## src/rtl/rgb_hue_pwm.sv

```systemverilog
// RGB hue-sweep PWM engine: step timer -> hue register -> colour wheel -> brightness
// scale -> shadow duties -> period-aligned active duties driving active-low LED pins.
module rgb_hue_pwm #(
    parameter int CLK_FREQ    = 12000000,
    parameter int PWM_BITS    = 8,
    parameter int HUE_STEPS   = 360,
    parameter int STEP_CYCLES = 33333,
    localparam int HUE_BITS   = $clog2(HUE_STEPS)
) (
    input  logic                clk,
    input  logic                rst_n,
    input  logic [1:0]          mode,
    input  logic [HUE_BITS-1:0] hue_set,
    input  logic [PWM_BITS-1:0] brightness,
    output logic [HUE_BITS-1:0] hue_out,
    output logic                period_start,
    output logic                RGB_R,
    output logic                RGB_G,
    output logic                RGB_B
);

    localparam int SEG      = HUE_STEPS / 3;
    localparam int MAX      = (1 << PWM_BITS) - 1;
    localparam int PROD_W   = PWM_BITS + HUE_BITS;
    localparam int TMR_BITS = (STEP_CYCLES > 1) ? $clog2(STEP_CYCLES) : 1;

    localparam logic [1:0] MODE_OFF  = 2'b00;
    localparam logic [1:0] MODE_FWD  = 2'b01;
    localparam logic [1:0] MODE_REV  = 2'b10;
    localparam logic [1:0] MODE_HOLD = 2'b11;

    localparam logic [PWM_BITS-1:0] MAX_V     = PWM_BITS'(MAX);
    localparam logic [HUE_BITS-1:0] HUE_LAST  = HUE_BITS'(HUE_STEPS - 1);
    localparam logic [HUE_BITS-1:0] HUE_LIMIT = HUE_BITS'(HUE_STEPS);
    localparam logic [HUE_BITS-1:0] SEG_V     = HUE_BITS'(SEG);
    localparam logic [HUE_BITS-1:0] SEG2_V    = HUE_BITS'(2 * SEG);
    localparam logic [TMR_BITS-1:0] TMR_LAST  = TMR_BITS'(STEP_CYCLES - 1);

    if (HUE_STEPS < 3 || (HUE_STEPS % 3) != 0 || STEP_CYCLES < 1 || CLK_FREQ < 1) begin : g_bad_params
        $error("rgb_hue_pwm: invalid parameter set");
    end

    logic [TMR_BITS-1:0] timer;
    logic                step_tc;
    logic                sweeping;
    logic [HUE_BITS-1:0] hue_clamped;

    assign sweeping    = (mode == MODE_FWD) || (mode == MODE_REV);
    assign step_tc     = (timer == TMR_LAST);
    assign hue_clamped = (hue_set >= HUE_LIMIT) ? HUE_LAST : hue_set;

    always_ff @(posedge clk or negedge rst_n) begin
        if (!rst_n) begin
            timer <= '0;
        end else if (!sweeping || step_tc) begin
            timer <= '0;
        end else begin
            timer <= timer + TMR_BITS'(1);
        end
    end

    always_ff @(posedge clk or negedge rst_n) begin
        if (!rst_n) begin
            hue_out <= '0;
        end else begin
            case (mode)
                MODE_FWD:  if (step_tc) hue_out <= (hue_out == HUE_LAST) ? '0 : hue_out + HUE_BITS'(1);
                MODE_REV:  if (step_tc) hue_out <= (hue_out == '0) ? HUE_LAST : hue_out - HUE_BITS'(1);
                MODE_HOLD: hue_out <= hue_clamped;
                default:   hue_out <= hue_out;
            endcase
        end
    end

    // Segment split by compare/subtract keeps the only true divide on a constant.
    logic [1:0]          seg;
    logic [HUE_BITS-1:0] ofs;
    logic [PROD_W-1:0]   rise_prod;
    logic [PWM_BITS-1:0] rise;
    logic [PWM_BITS-1:0] fall;
    logic [PWM_BITS-1:0] col_r_n, col_g_n, col_b_n;

    always_comb begin
        seg = 2'd0;
        ofs = hue_out;
        if (hue_out >= SEG2_V) begin
            seg = 2'd2;
            ofs = hue_out - SEG2_V;
        end else if (hue_out >= SEG_V) begin
            seg = 2'd1;
            ofs = hue_out - SEG_V;
        end
    end

    assign rise_prod = (PROD_W'(ofs) * PROD_W'(MAX)) / PROD_W'(SEG);
    assign rise      = PWM_BITS'(rise_prod);
    assign fall      = MAX_V - rise;

    always_comb begin
        col_r_n = '0;
        col_g_n = '0;
        col_b_n = '0;
        case (seg)
            2'd0: begin
                col_r_n = fall;
                col_g_n = rise;
            end
            2'd1: begin
                col_g_n = fall;
                col_b_n = rise;
            end
            default: begin
                col_r_n = rise;
                col_b_n = fall;
            end
        endcase
    end

    logic [PWM_BITS-1:0] col_r, col_g, col_b;

    always_ff @(posedge clk or negedge rst_n) begin
        if (!rst_n) begin
            col_r <= '0;
            col_g <= '0;
            col_b <= '0;
        end else begin
            col_r <= col_r_n;
            col_g <= col_g_n;
            col_b <= col_b_n;
        end
    end

    // (brightness+1) scaling lets full-scale brightness pass the value untouched.
    function automatic logic [PWM_BITS-1:0] scale(input logic [PWM_BITS-1:0] v,
                                                  input logic [PWM_BITS-1:0] b);
        logic [2*PWM_BITS-1:0] p;
        p = (2*PWM_BITS)'(v) * ((2*PWM_BITS)'(b) + (2*PWM_BITS)'(1));
        return PWM_BITS'(p >> PWM_BITS);
    endfunction

    logic [PWM_BITS-1:0] shd_r, shd_g, shd_b;

    always_ff @(posedge clk or negedge rst_n) begin
        if (!rst_n) begin
            shd_r <= '0;
            shd_g <= '0;
            shd_b <= '0;
        end else if (mode == MODE_OFF) begin
            shd_r <= '0;
            shd_g <= '0;
            shd_b <= '0;
        end else begin
            shd_r <= scale(col_r, brightness);
            shd_g <= scale(col_g, brightness);
            shd_b <= scale(col_b, brightness);
        end
    end

    logic [PWM_BITS-1:0] pwm_cnt;
    logic [PWM_BITS-1:0] act_r, act_g, act_b;
    logic                wrap;

    assign wrap = (pwm_cnt == MAX_V);

    // Active duties only move at the wrap edge, so a period is never cut short.
    always_ff @(posedge clk or negedge rst_n) begin
        if (!rst_n) begin
            pwm_cnt      <= '0;
            period_start <= 1'b0;
            act_r        <= '0;
            act_g        <= '0;
            act_b        <= '0;
        end else begin
            pwm_cnt      <= pwm_cnt + PWM_BITS'(1);
            period_start <= wrap;
            if (wrap) begin
                act_r <= shd_r;
                act_g <= shd_g;
                act_b <= shd_b;
            end
        end
    end

    assign RGB_R = !(pwm_cnt < act_r);
    assign RGB_G = !(pwm_cnt < act_g);
    assign RGB_B = !(pwm_cnt < act_b);

endmodule

```

## config.mk

```make
export PLATFORM = ihp-sg13g2
export DESIGN_NAME = rgb_hue_pwm
export DESIGN_NICKNAME = d
export VERILOG_FILES = /design/src/rtl/rgb_hue_pwm.sv
export SDC_FILE = /design/constraint.sdc
export NUM_CORES = 1
export LEC_CHECK = 0
export BUFFER_PORTS_ARGS = -buffer_cell sg13g2_buf_2
export CORE_ASPECT_RATIO = 1.75
export CORE_UTILIZATION = 42
export DETAILED_ROUTE_END_ITERATION = 8
export PLACE_DENSITY_LB_ADDON = 0.3
export RECOVER_POWER = 100
export SLEW_MARGIN = 20
export SYNTH_ARGS = -nofsm -noshare
export SYNTH_HDL_FRONTEND = slang
export SYNTH_SLANG_ARGS = --single-unit
```

## constraint.sdc

```tcl
create_clock -name clk -period 6.96 [get_ports clk]
set_clock_uncertainty 0.15 [all_clocks]
set_input_delay 0.696 -clock clk [delete_from_list [all_inputs] [get_ports clk]]
set_output_delay 0.696 -clock clk [all_outputs]
set_load 0.02 [all_outputs]
```

## Word level (Yosys, flattened, before mapping)

Cells that the tools add are included.

| operators by class | value |
|---|---|
| reduce and logical (&&, ||, !) cells | 11 |
| muxes and demuxes | 17 |
| magnitude comparators | 6 |
| eq/ne operators | 9 |
| multiply operators | 4 |
| add/subtract/negate cells | 8 |
| divide/modulo/power cells | 1 |

Operators by type and width:

| kind | count |
|---|---|
| two-way mux 9 bit | 7 |
| one-hot mux 8 bit (2 select lines) | 3 |
| multiplier 8 x 16 -> 16 bit | 2 |
| one-hot mux 9 bit (3 select lines) | 1 |
| < comparator 8 bit | 3 |
| two-way mux 8 bit | 3 |
| divider 17 x 7 -> 17 bit (second input constant) | 1 |
| multiplier 9 x 8 -> 17 bit (second input constant) | 1 |
| adder 16 x 1 -> 16 bit (second input constant) | 1 |
| equality test 16 bit (second input constant) | 1 |
| multiplier 8 x 9 -> 16 bit | 1 |
| two-way mux 16 bit | 1 |
| adder 8 x 1 -> 9 bit (second input constant) | 1 |
| adder 9 x 1 -> 9 bit (second input constant) | 1 |
| equality test 9 bit (second input constant) | 1 |
| greater-or-equal comparator 9 x 7 -> 1 bit (second input constant) | 1 |
| greater-or-equal comparator 9 x 8 -> 1 bit (second input constant) | 1 |
| greater-or-equal comparator 9 bit (second input constant) | 1 |
| logical NOT 9 bit | 1 |
| subtractor 9 x 1 -> 9 bit (second input constant) | 1 |
| subtractor 9 x 7 -> 9 bit (second input constant) | 1 |
| subtractor 9 x 8 -> 9 bit (second input constant) | 1 |
| adder 8 x 1 -> 8 bit (second input constant) | 1 |
| equality test 8 bit (second input constant) | 1 |
| 11 further kinds | 19 |

| word-level totals | value |
|---|---|
| logic and storage cells | 69 |
| bits of input ports | 21 |
| register bits | 106 |

## Depth between registers and ports, before layout

Gate-level depths: netlist (run 1).

| depth | value |
|---|---|
| depth in word-level cells | 7 |
| depth in mapped cells | 44 |

## Worst setup path before layout (run 1)

Ideal clock, no wire load.

| timing path | value |
|---|---|
| path type | reg-to-reg |
| start point | register hue_out[3] |
| end point | register col_b[1] |
| required time | 6.688 ns |
| setup time | 0.122 ns |
| cell stages (with the launch flop) | 41 |
| clock period less this slack | 4.789 ns |
| setup slack | 2.171 ns |
| arrival time | 4.516 ns |
| cells stage by stage | dfrbpq_1 buf_8 buf_16 nor2b_2 buf_8 a21o_1 buf_4 a21o_2 buf_8 buf_8 o21ai_1 nand3b_1 buf_1 and2_1 a221oi_1 or2_1 buf_4 mux2_1 (+5 left out) o21ai_1 a221oi_1 xor2_1 a221oi_1 buf_4 and2_2 buf_8 a221oi_1 buf_4 or2_2 buf_8 nand3_1 buf_4 a21o_1 a221oi_1 nand3b_1 buf_2 mux2_1 |

| on the way | value |
|---|---|
| longest elaborated chain between the ends | 7 |
| elaborated cells between the ends (all ways) | 14 |
| those cells by class | add/sub: 3; mul: 1; div: 1; order compare: 2; eq/ne: 1; mux: 5; reduce/logical: 1 |

RTL lines:

| element | line | RTL |
|---|---|---|
| from (decl) | 15 | `output logic [HUE_BITS-1:0] hue_out,` |
| from (signal assigned) | 67 | `MODE_FWD: if (step_tc) hue_out <= (hue_out == HUE_LAST) ? '0 : hue_out + HUE_BITS'(1);` |
| from (signal assigned) | 68 | `MODE_REV: if (step_tc) hue_out <= (hue_out == '0) ? HUE_LAST : hue_out - HUE_BITS'(1);` |
| from (signal assigned) | 69 | `MODE_HOLD: hue_out <= hue_clamped;` |
| subtractor 9 x 7 -> 9 bit or greater-or-equal comparator 9 x 7 -> 1 bit (tied branches) | 91, 89 |  |
| two-way mux 9 bit | 89 | `end else if (hue_out >= SEG_V) begin` |
| two-way mux 9 bit | 86 | `if (hue_out >= SEG2_V) begin` |
| multiplier 9 x 8 -> 17 bit | 95 | `assign rise_prod = (PROD_W'(ofs) * PROD_W'(MAX)) / PROD_W'(SEG);` |
| divider 17 x 7 -> 17 bit | 95 |  |
| subtractor 8 bit | 97 | `assign fall = MAX_V - rise;` |
| one-hot mux 8 bit (2 select lines) (*) | 103 | `case (seg)` |
| named net col_b_n[1] | 81 | `logic [PWM_BITS-1:0] col_r_n, col_g_n, col_b_n;` |
| to (signal assigned) | 129 | `col_b <= col_b_n;` |
| to (decl) | 119 | `logic [PWM_BITS-1:0] col_r, col_g, col_b;` |

The timed path passes the listed nets; every way through them passes the cells marked *.
A chain may end at the register's enable or synchronous reset.

## Final worst setup path (run 1)

| timing path | value |
|---|---|
| start point | register hue_out[7] |
| end point | register col_r[1] |

| on the way | value |
|---|---|
| longest elaborated chain between the ends | 7 |
| elaborated cells between the ends (all ways) | 14 |
| those cells by class | add/sub: 3; mul: 1; div: 1; order compare: 2; eq/ne: 1; mux: 5; reduce/logical: 1 |

RTL lines:

| element | line | RTL |
|---|---|---|
| subtractor 9 x 7 -> 9 bit or greater-or-equal comparator 9 x 7 -> 1 bit (tied branches) | 91, 89 |  |
| two-way mux 9 bit | 89 |  |
| two-way mux 9 bit | 86 |  |
| multiplier 9 x 8 -> 17 bit | 95 |  |
| divider 17 x 7 -> 17 bit | 95 |  |
| subtractor 8 bit | 97 |  |
| one-hot mux 8 bit (2 select lines) (*) | 103 |  |
| named net col_r_n[1] | 81 |  |
| to (signal assigned) | 127 | `col_r <= col_r_n;` |
| to (decl) | 119 |  |

Marks and branches as above.

==> impl_metrics.env, run 1 <==
export IMPL_grt_pass1_wl_mm=116
export IMPL_multi_input_area_mm2=0.0232
export IMPL_synth_nets=2828
export IMPL_clk_path_buf_depth=2
export IMPL_taps=0
export IMPL_dr_first_iter_drc_count=1734
export IMPL_metal4WireLength_mm=10.1
export IMPL_max_stage_delay_ns=0.41
export IMPL_drv_slew=0
export IMPL_yosysSeqAreaShare_pct=16.1
export IMPL_drt_vias_per_instance=7.13
export IMPL_fmax_mhz=161
export IMPL_drt_pass1_iterations=7
export IMPL_root_buffer="buf_16"
export IMPL_criticalPathCategory="flip-flop to flip-flop"
export IMPL_n_fill_cell=4965
export IMPL_violations="max-fanout violations"
export IMPL_cp_start_kind="flip-flop"
export IMPL_rsz0062_at_grt="false"
export IMPL_port_buffers=33
export IMPL_ys_seq_elements=106
export IMPL_htree_num_levels=4
export IMPL_tightest_slew_ns=0.662
export IMPL_crit_fanout=8
export IMPL_remaining_drc_errors=0
export IMPL_postRouteAntennaNets=0
export IMPL_die_x_um=244
export IMPL_syn_instance_count=2807
export IMPL_drv_cap=0
export IMPL_dp_hpwl_mm=62.7
export IMPL_fin_nets=2752
export IMPL_cp_common_cell="a221oi_1"
export IMPL_die_h_um=401
export IMPL_cp_arrival_ns=6.19
export IMPL_grt_pass1_vias=17336
export IMPL_syn2layout_area_growth_pct=-2.01
export IMPL_finalHoldViolations=0
export IMPL_vias=19510
export IMPL_status="finished with violations"
export IMPL_ys_types=42
export IMPL_syn_area_mm2=0.0322
export IMPL_fin_util_pct=41.7
export IMPL_dieArea_mm2=0.0981
export IMPL_cts_sinks=106
export IMPL_wl_metal2_mm=41.1
export IMPL_route_metal3_wl_mm=24.0
export IMPL_syn_area_per_cell_um2=11.5
export IMPL_overflow=0
export IMPL_num_rows=96
export IMPL_synth_top_area_share_pct=16.1
export IMPL_slowest_stage="a221oi_1"
export IMPL_synth_top_cell_by_area="dfrbpq_1"
export IMPL_cp_end_kind="flip-flop"
export IMPL_fin_crit_sh_pct=89.3
export IMPL_cp_required_ns=6.93
export IMPL_initial_core_util_pct=42.5
export IMPL_antenna_found_initial=0
export IMPL_cts_buffers=17
export IMPL_timing_setup_tns_ns=0
export IMPL_synth_top_cells_by_area="dfrbpq_1 (16%), xnor2_1 (11%), o21ai_1 (8.9%)"
export IMPL_cp_top_family="simple AND/OR/NAND/NOR gates"
export IMPL_wl_per_cell_um=27.5
export IMPL_cts_setup_buffers=0
export IMPL_io_pin_count=34
export IMPL_wl_mm=75.3
export IMPL_cts_tree="done"
export IMPL_ctsHoldBuffers=0
export IMPL_drive_gt1_share_pct=2.71
export IMPL_synth_warnings=1
export IMPL_grt_usage_pct=9.95
export IMPL_min_period_ns=6.22
export IMPL_finalSetupViolations=0
export IMPL_r2r_setup_slack_ns=0.74
export IMPL_insertion_delay_ns=0.24
export IMPL_min_path_type="flip-flop to flip-flop"
export IMPL_clkTransAtPathRegs_ns=0.03
export IMPL_max_slew_margin_rel_pct=73.6
export IMPL_grt_max_degree=17
export IMPL_coreArea_mm2=0.0758
export IMPL_cp_num_buf_inv=2
export IMPL_antenna_cells=0
export IMPL_drv_fanout=1
export IMPL_gp_congestion=0.520
export IMPL_cts_resized=0
export IMPL_regArea_mm2=0.00519
export IMPL_top_layer_used="Metal5"
routing by layer:
metal / up-vias / GRT usage [%]
Metal5: - / 0
Metal1: 9444 / -
Metal3: 1194 / 10.9
Metal2: 8863 / 28.9
Metal4: 9 / 1.92
cells by family (layout without fill, tap and decap cells):
kind of cell,Yosys count,after routing,synth area share [%]
buf+inv,436,364,11.7
simple gates,1135,1135,30.3
compound gates,756,756,24.3
xor+xnor,303,303,13.6
mux,71,71,4.00
flops,106,106,16.1
layout make-up:
type / instances / area share, %
clock buffers: 17 / 2.44
clock inverters: 6 / 0.103
inverters: 96 / 1.68
multi-input cells: 2265 / 73.6
flip-flops and latches: 106 / 16.4
repair buffers: 245 / 5.73
cells in the mapped netlist (all sizes together):
| master | number |
|---|---|
| a21o | 95 |
| a21oi | 189 |
| a221oi | 80 |
| a22oi | 77 |
| and2 | 84 |
| and3 | 18 |
| and4 | 11 |
| buf | 340 |
| dfrbpq | 106 |
| inv | 96 |
| mux2 | 71 |
| nand2 | 361 |
| nand2b | 67 |
| nand3 | 100 |
| nand3b | 15 |
| nand4 | 37 |
| nor2 | 247 |
| nor2b | 44 |
| nor3 | 52 |
| nor4 | 25 |
| o21ai | 315 |
| or2 | 47 |
| or3 | 18 |
| or4 | 9 |
| xnor2 | 237 |
| xor2 | 66 |
tightest hold or removal path, delay by kind of cell, from the launching register on:
| kind | cells | cell delay [ns] |
|---|---|---|
| AND/OR/NAND/NOR | 1 | 0.03 |
| flip-flops | 1 | 0.16 |
| AO/OA/AOI/OAI | 1 | 0.04 |
cell usage in the layout, fill, tap and decap left out, types with 46 or more instances in the layout:
cell type    n
o21ai_1    315
dfrbpq_1   106
nor2_1     243
a221oi_1    80
nand3_1    100
nand2_1    348
buf_1      227
mux2_1      71
inv_1      100
a22oi_1     77
a21oi_1    181
nor3_1      48
a21o_1      94
or2_1       46
xnor2_1    237
nand2b_1    67
and2_1      84
xor2_1      66
final timing paths:
kind | start | end | cells after the start
worst max-delay path | hue_out[7] | col_r[1] | 27
worst min-delay path | shd_g[4] | act_g[4] | 2
worst max register to register | hue_out[7] | col_r[1] | 27
worst min register to register | shd_g[4] | act_g[4] | 2
max in group asynchronous | rst_n | col_r[5] | 6
min in group asynchronous | rst_n | pwm_cnt[5] | 1
state kept, by name, summed over array words and instances, names as in the netlist, 8 cells and up:
register and flops:
act_b 8, act_g 8, act_r 8, col_b 8, col_g 8, col_r 8
hue_out 9, pwm_cnt 8, shd_b 8, shd_g 8, shd_r 8, timer 16
metrics by stage:
step	hold WS, ns	instance area, µm²	std cells	setup WS, ns
6_report	0.117	31600	2735	0.743
5_1_grt	0.116	31600	2735	0.171
4_1_cts	0.116	31600	2735	0.932
3_5_place_dp	0.110	30800	2712	0.941
3_3_place_gp	0.107	30800	2712	1.10
2_1_floorplan	0.103	32200	2807	2.17
Power of run 1 is left out: the tool's default activity adds up to more than one toggle a clock period on the data nets, which glitch-free logic cannot reach.
==> inputs of run 2 (changes only) <==
clock period = 6.4 ns   (was 6.96 ns; I/O delays follow)
==> run 2 against run 1 <==
  * The run still ends with max-fanout violations unresolved
  * Count of clock-buffer cells in the layout unchanged
  * Wire length increased by 0.59%
  * Critical path depth increased by 1
  * Die area stayed put
  * Final area is 0.26% higher
  * Global-route usage grew 0.084 points
  * Setup slack lost 0.28 ns
  * Worst hold slack got worse by 0.0031 ns
  * Critical path type unchanged
==> impl_metrics.env, run 2 (synthesis results as in run 1) <==
export IMPL_coreArea_mm2=0.0758
export IMPL_finalHoldViolations=0
export IMPL_clkTransAtPathRegs_ns=0.03
export IMPL_hold_path_depth=2
export IMPL_r2r_end="col_g[1]"
export IMPL_syn2layout_area_growth_pct=-1.76
export IMPL_dp_hpwl_mm=62.8
export IMPL_antenna_found_initial=0
export IMPL_insertion_delay_ns=0.22
export IMPL_cts_buffers=17
export IMPL_cp_required_ns=6.35
export IMPL_cts_sinks=106
export IMPL_drt_vias_per_instance=7.19
export IMPL_cp_end_kind="flip-flop"
export IMPL_wl_per_cell_um=27.6
export IMPL_grt_max_degree=17
export IMPL_antenna_cells=0
export IMPL_min_path_type="flip-flop to flip-flop"
export IMPL_whs_endpoint="act_g[2]"
export IMPL_tightest_slew_ns=0.601
export IMPL_max_stage_delay_ns=0.31
export IMPL_metal4WireLength_mm=10.8
export IMPL_grt_pass1_vias=17493
export IMPL_hp_start="shd_g[2]"
export IMPL_ctsHoldBuffers=0
export IMPL_max_slew_margin_rel_pct=76.0
export IMPL_regArea_mm2=0.00519
export IMPL_cp_start_kind="flip-flop"
export IMPL_cts_resized=0
export IMPL_rr_worst_depth=28
export IMPL_drv_fanout=1
export IMPL_top_register="timer"
export IMPL_initial_core_util_pct=42.5
export IMPL_mostFrequentLayoutCell="nand2_1"
export IMPL_dieArea_mm2=0.0981
export IMPL_cts_tree="done"
export IMPL_reg_top3="timer: 16 flops, hue_out: 9 flops"
export IMPL_criticalPathCategory="flip-flop to flip-flop"
export IMPL_route_metal3_wl_mm=24.1
export IMPL_drt_pass1_iterations=7
export IMPL_finalSetupViolations=0
export IMPL_cp_arrival_ns=5.89
export IMPL_taps=0
export IMPL_num_rows=96
export IMPL_multi_input_area_mm2=0.0233
export IMPL_crit_fanout=8
export IMPL_min_period_ns=5.93
export IMPL_postRouteAntennaNets=0
export IMPL_htree_num_levels=4
export IMPL_top_layer_used="Metal5"
export IMPL_clk_path_buf_depth=2
export IMPL_layout_common_cells="nand2_1 (347), o21ai_1 (315), nor2_1 (243)"
export IMPL_status="finished with violations"
export IMPL_timing_setup_tns_ns=0
export IMPL_fmax_mhz=169
export IMPL_cts_setup_buffers=0
export IMPL_rsz0062_at_grt="false"
export IMPL_fin_nets=2760
export IMPL_dr_first_iter_drc_count=1954
export IMPL_slowest_stage="xnor2_1"
export IMPL_largest_reg_flops=16
export IMPL_grt_usage_pct=10.0
export IMPL_violations="max-fanout violations"
export IMPL_gp_congestion=0.521
export IMPL_fin_crit_sh_pct=92.7
export IMPL_port_buffers=33
export IMPL_r2r_start="hue_out[3]"
export IMPL_wl_mm=75.7
export IMPL_drive_gt1_share_pct=2.92
export IMPL_die_x_um=244
export IMPL_root_buffer="buf_16"
export IMPL_drv_cap=0
export IMPL_remaining_drc_errors=0
export IMPL_drv_slew=0
export IMPL_r2r_setup_slack_ns=0.47
export IMPL_n_fill_cell=4933
export IMPL_io_pin_count=34
export IMPL_die_h_um=401
export IMPL_grt_pass1_wl_mm=117
export IMPL_wl_metal2_mm=40.8
export IMPL_vias=19735
export IMPL_overflow=0
## run 2: cell types whose count changed in the layout (fill, tap and decap cells not counted), sizes merged
| cell | delta |
|---|---|
| buf | +8 |
## run 2: layer usage
metal	global-route usage (%)	vias up
Metal4	1.81	19
Metal5	0	-
Metal2	29.2	8934
Metal1	-	9456
Metal3	11.0	1326
## run 2: how the worst max path moves through the flow
stage / startpoint / end
final: hue_out[3] / col_g[1]
after global routing: hue_out[3] / col_g[1]
after CTS: hue_out[3] / col_g[1]
after detailed placement: hue_out[3] / col_b[1]
after global placement: hue_out[3] / col_b[1]
after floorplan: hue_out[3] / col_b[1]
## run 2: stage by stage
step / instance area (µm²) / utilization [%] / hold slack (ns) / std cells / worst slack (ns)
finish: 31700 / 41.8 / 0.114 / 2743 / 0.468
detailed placement: 30900 / 40.7 / 0.114 / 2714 / 0.382
global placement: 30900 / 40.7 / 0.108 / 2714 / 0.557
CTS: 31700 / 41.8 / 0.0955 / 2737 / 0.362
global route: 31700 / 41.8 / 0.0796 / 2743 / 0.0302
floorplan: 32200 / - / 0.103 / 2807 / 1.61
## run 2: cell type report
type | instances | area share, %
Multi-Input combinational cell | 2265 | 73.5
Sequential cell | 106 | 16.4
Timing Repair Buffer | 253 | 5.92
Clock buffer | 17 | 2.43
Inverter | 96 | 1.67
Clock inverter | 6 | 0.103
## run 2: critical path: cells and delay by family, from the launching register on
kind | cells | cell delay [ns]
simple gates | 6 | 1.30
mux | 1 | 0.17
compound gates | 14 | 2.28
flops | 1 | 0.24
buf+inv | 3 | 0.63
xor+xnor | 4 | 1.05
Power of run 2 is left out for the same reason.
==> inputs of run 3 (changes only) <==
CTS_BUF_LIST = sg13g2_buf_8   (was not set)
==> run 3 against run 2 <==
  * The flow still finishes with violations (max-fanout violations)
  * Worst hold slack gained 0.012 ns
  * Sequential share of layout area is 0.19 points higher
  * Final area is 1.1% lower
  * Maximum frequency down 0.79%
  * Critical path depth stayed put
  * Count of clock-buffer cells in the layout did not move
  * Setup slack worse by 0.047 ns
  * Highest routed layer unchanged
==> impl_metrics.env, run 3 (synthesis results as in run 1) <==
export IMPL_antenna_cells=0
export IMPL_io_pin_count=34
export IMPL_syn2layout_area_growth_pct=-2.86
export IMPL_remaining_drc_errors=0
export IMPL_dp_hpwl_mm=62.8
export IMPL_n_fill_cell=4970
export IMPL_cts_buffers=17
export IMPL_finalSetupViolations=0
export IMPL_fin_crit_sh_pct=93.4
export IMPL_wl_per_cell_um=27.5
export IMPL_cts_tree="done"
export IMPL_crit_fanout=8
export IMPL_initial_core_util_pct=42.5
export IMPL_vias=19743
export IMPL_dr_first_iter_drc_count=1992
export IMPL_postRouteAntennaNets=0
export IMPL_largest_reg_flops=16
export IMPL_die_h_um=401
export IMPL_drv_cap=0
export IMPL_multi_input_area_mm2=0.0233
export IMPL_grtUsagemetal4_pct=1.53
export IMPL_grt_max_degree=17
export IMPL_dieArea_mm2=0.0981
export IMPL_cp_arrival_ns=5.95
export IMPL_drive_gt1_share_pct=2.91
export IMPL_fin_util_pct=41.3
export IMPL_cp_start_kind="flip-flop"
export IMPL_wl_mm=75.5
export IMPL_busiest_layer="Metal2"
export IMPL_violations="max-fanout violations"
export IMPL_gp_congestion=0.521
export IMPL_mostFrequentLayoutCell="nand2_1"
export IMPL_max_stage_delay_ns=0.31
export IMPL_grtUsagemetal2_pct=29.1
export IMPL_grt_usage_pct=9.97
export IMPL_status="finished with violations"
export IMPL_r2r_setup_slack_ns=0.42
export IMPL_timing_setup_tns_ns=0
export IMPL_grt_pass1_vias=17419
export IMPL_hold_path_depth=2
export IMPL_tightest_slew_ns=0.616
export IMPL_drv_slew=0
export IMPL_top_register="timer"
export IMPL_grt_use_metal3_pct=11.1
export IMPL_fin_hold_ws_ns=0.126
export IMPL_reg_top3="timer: 16 flops, hue_out: 9 flops"
export IMPL_htree_num_levels=4
export IMPL_rr_worst_depth=28
export IMPL_min_period_ns=5.98
export IMPL_regArea_mm2=0.00519
export IMPL_stdcell_count=2745
export IMPL_cts_resized=0
export IMPL_fmax_mhz=167
export IMPL_clk_path_buf_depth=2
export IMPL_place_inst=2714
export IMPL_layout_common_cells="nand2_1 (347), o21ai_1 (315), nor2_1 (243)"
export IMPL_cts_sinks=106
export IMPL_num_rows=96
export IMPL_finalHoldViolations=0
export IMPL_grt_pass1_wl_mm=117
export IMPL_min_path_type="flip-flop to flip-flop"
export IMPL_slowest_stage="xnor2_1"
export IMPL_root_buffer="buf_8"
export IMPL_whs_endpoint="act_r[4]"
export IMPL_fin_nets=2762
export IMPL_overflow=0
export IMPL_r2r_end="col_g[1]"
export IMPL_cp_required_ns=6.37
export IMPL_max_slew_margin_rel_pct=75.4
export IMPL_ctsHoldBuffers=0
export IMPL_cp_common_cell="o21ai_1"
export IMPL_criticalPathCategory="flip-flop to flip-flop"
export IMPL_taps=0
export IMPL_insertion_delay_ns=0.24
export IMPL_cp_end_kind="flip-flop"
export IMPL_hp_start="shd_r[4]"
export IMPL_drt_vias_per_instance=7.19
export IMPL_port_buffers=33
export IMPL_clkTransAtPathRegs_ns=0.04
export IMPL_r2r_start="hue_out[3]"
export IMPL_drt_pass1_iterations=7
export IMPL_coreArea_mm2=0.0758
export IMPL_antenna_found_initial=0
export IMPL_drv_fanout=1
export IMPL_die_x_um=244
[run 3: cell count changes in the layout (fill, tap and decap cells not counted)]
cell / delta
buf_16: -17
buf_8: +17
buf_1: +2
[run 3: timing repair]
item | 4_1_cts | 5_1_grt
endpoints found under the hold margin | 0 | 0
endpoints found under the setup margin | 0 | 6
setup buffers | 0 | 8
[run 3: stage by stage]
stage / instance area [µm²] / setup WS [ns]
6_report: 31300 / 0.421
5_1_grt: 31300 / -0.0109
4_1_cts: 31300 / 0.357
3_5_place_dp: 30900 / 0.382
3_3_place_gp: 30900 / 0.557
2_1_floorplan: 32200 / 1.61
[run 3: critical path, delay by kind of cell, from the launching register on]
kind / cells / cell delay, ns
buf+inv: 3 / 0.62
compound gates: 14 / 2.33
mux: 1 / 0.17
simple gates: 6 / 1.28
flops: 1 / 0.24
xor+xnor: 4 / 1.05
[run 3: area by class of cell]
type / instances / share of cell area, %
multi-input cells: 2265 / 74.3
flip-flops and latches: 106 / 16.6
repair buffers: 255 / 6.03
inverters: 96 / 1.69
clock buffers: 17 / 1.28
clock inverters: 6 / 0.104
[run 3: how the worst max path moves through the flow]
stage / endpoint / start
after floorplan: col_b[1] / hue_out[3]
after global placement: col_b[1] / hue_out[3]
after detailed placement: col_b[1] / hue_out[3]
after CTS: col_g[1] / hue_out[3]
after global routing: col_g[1] / hue_out[3]
final: col_g[1] / hue_out[3]
[run 3: metal layers]
metal | routed length, µm | vias up
Metal5 | 67 | -
Metal4 | 9670 | 9
Metal3 | 24100 | 1247
Metal2 | 41700 | 9031
Metal1 | - | 9456
Power of run 3 is left out for the same reason.
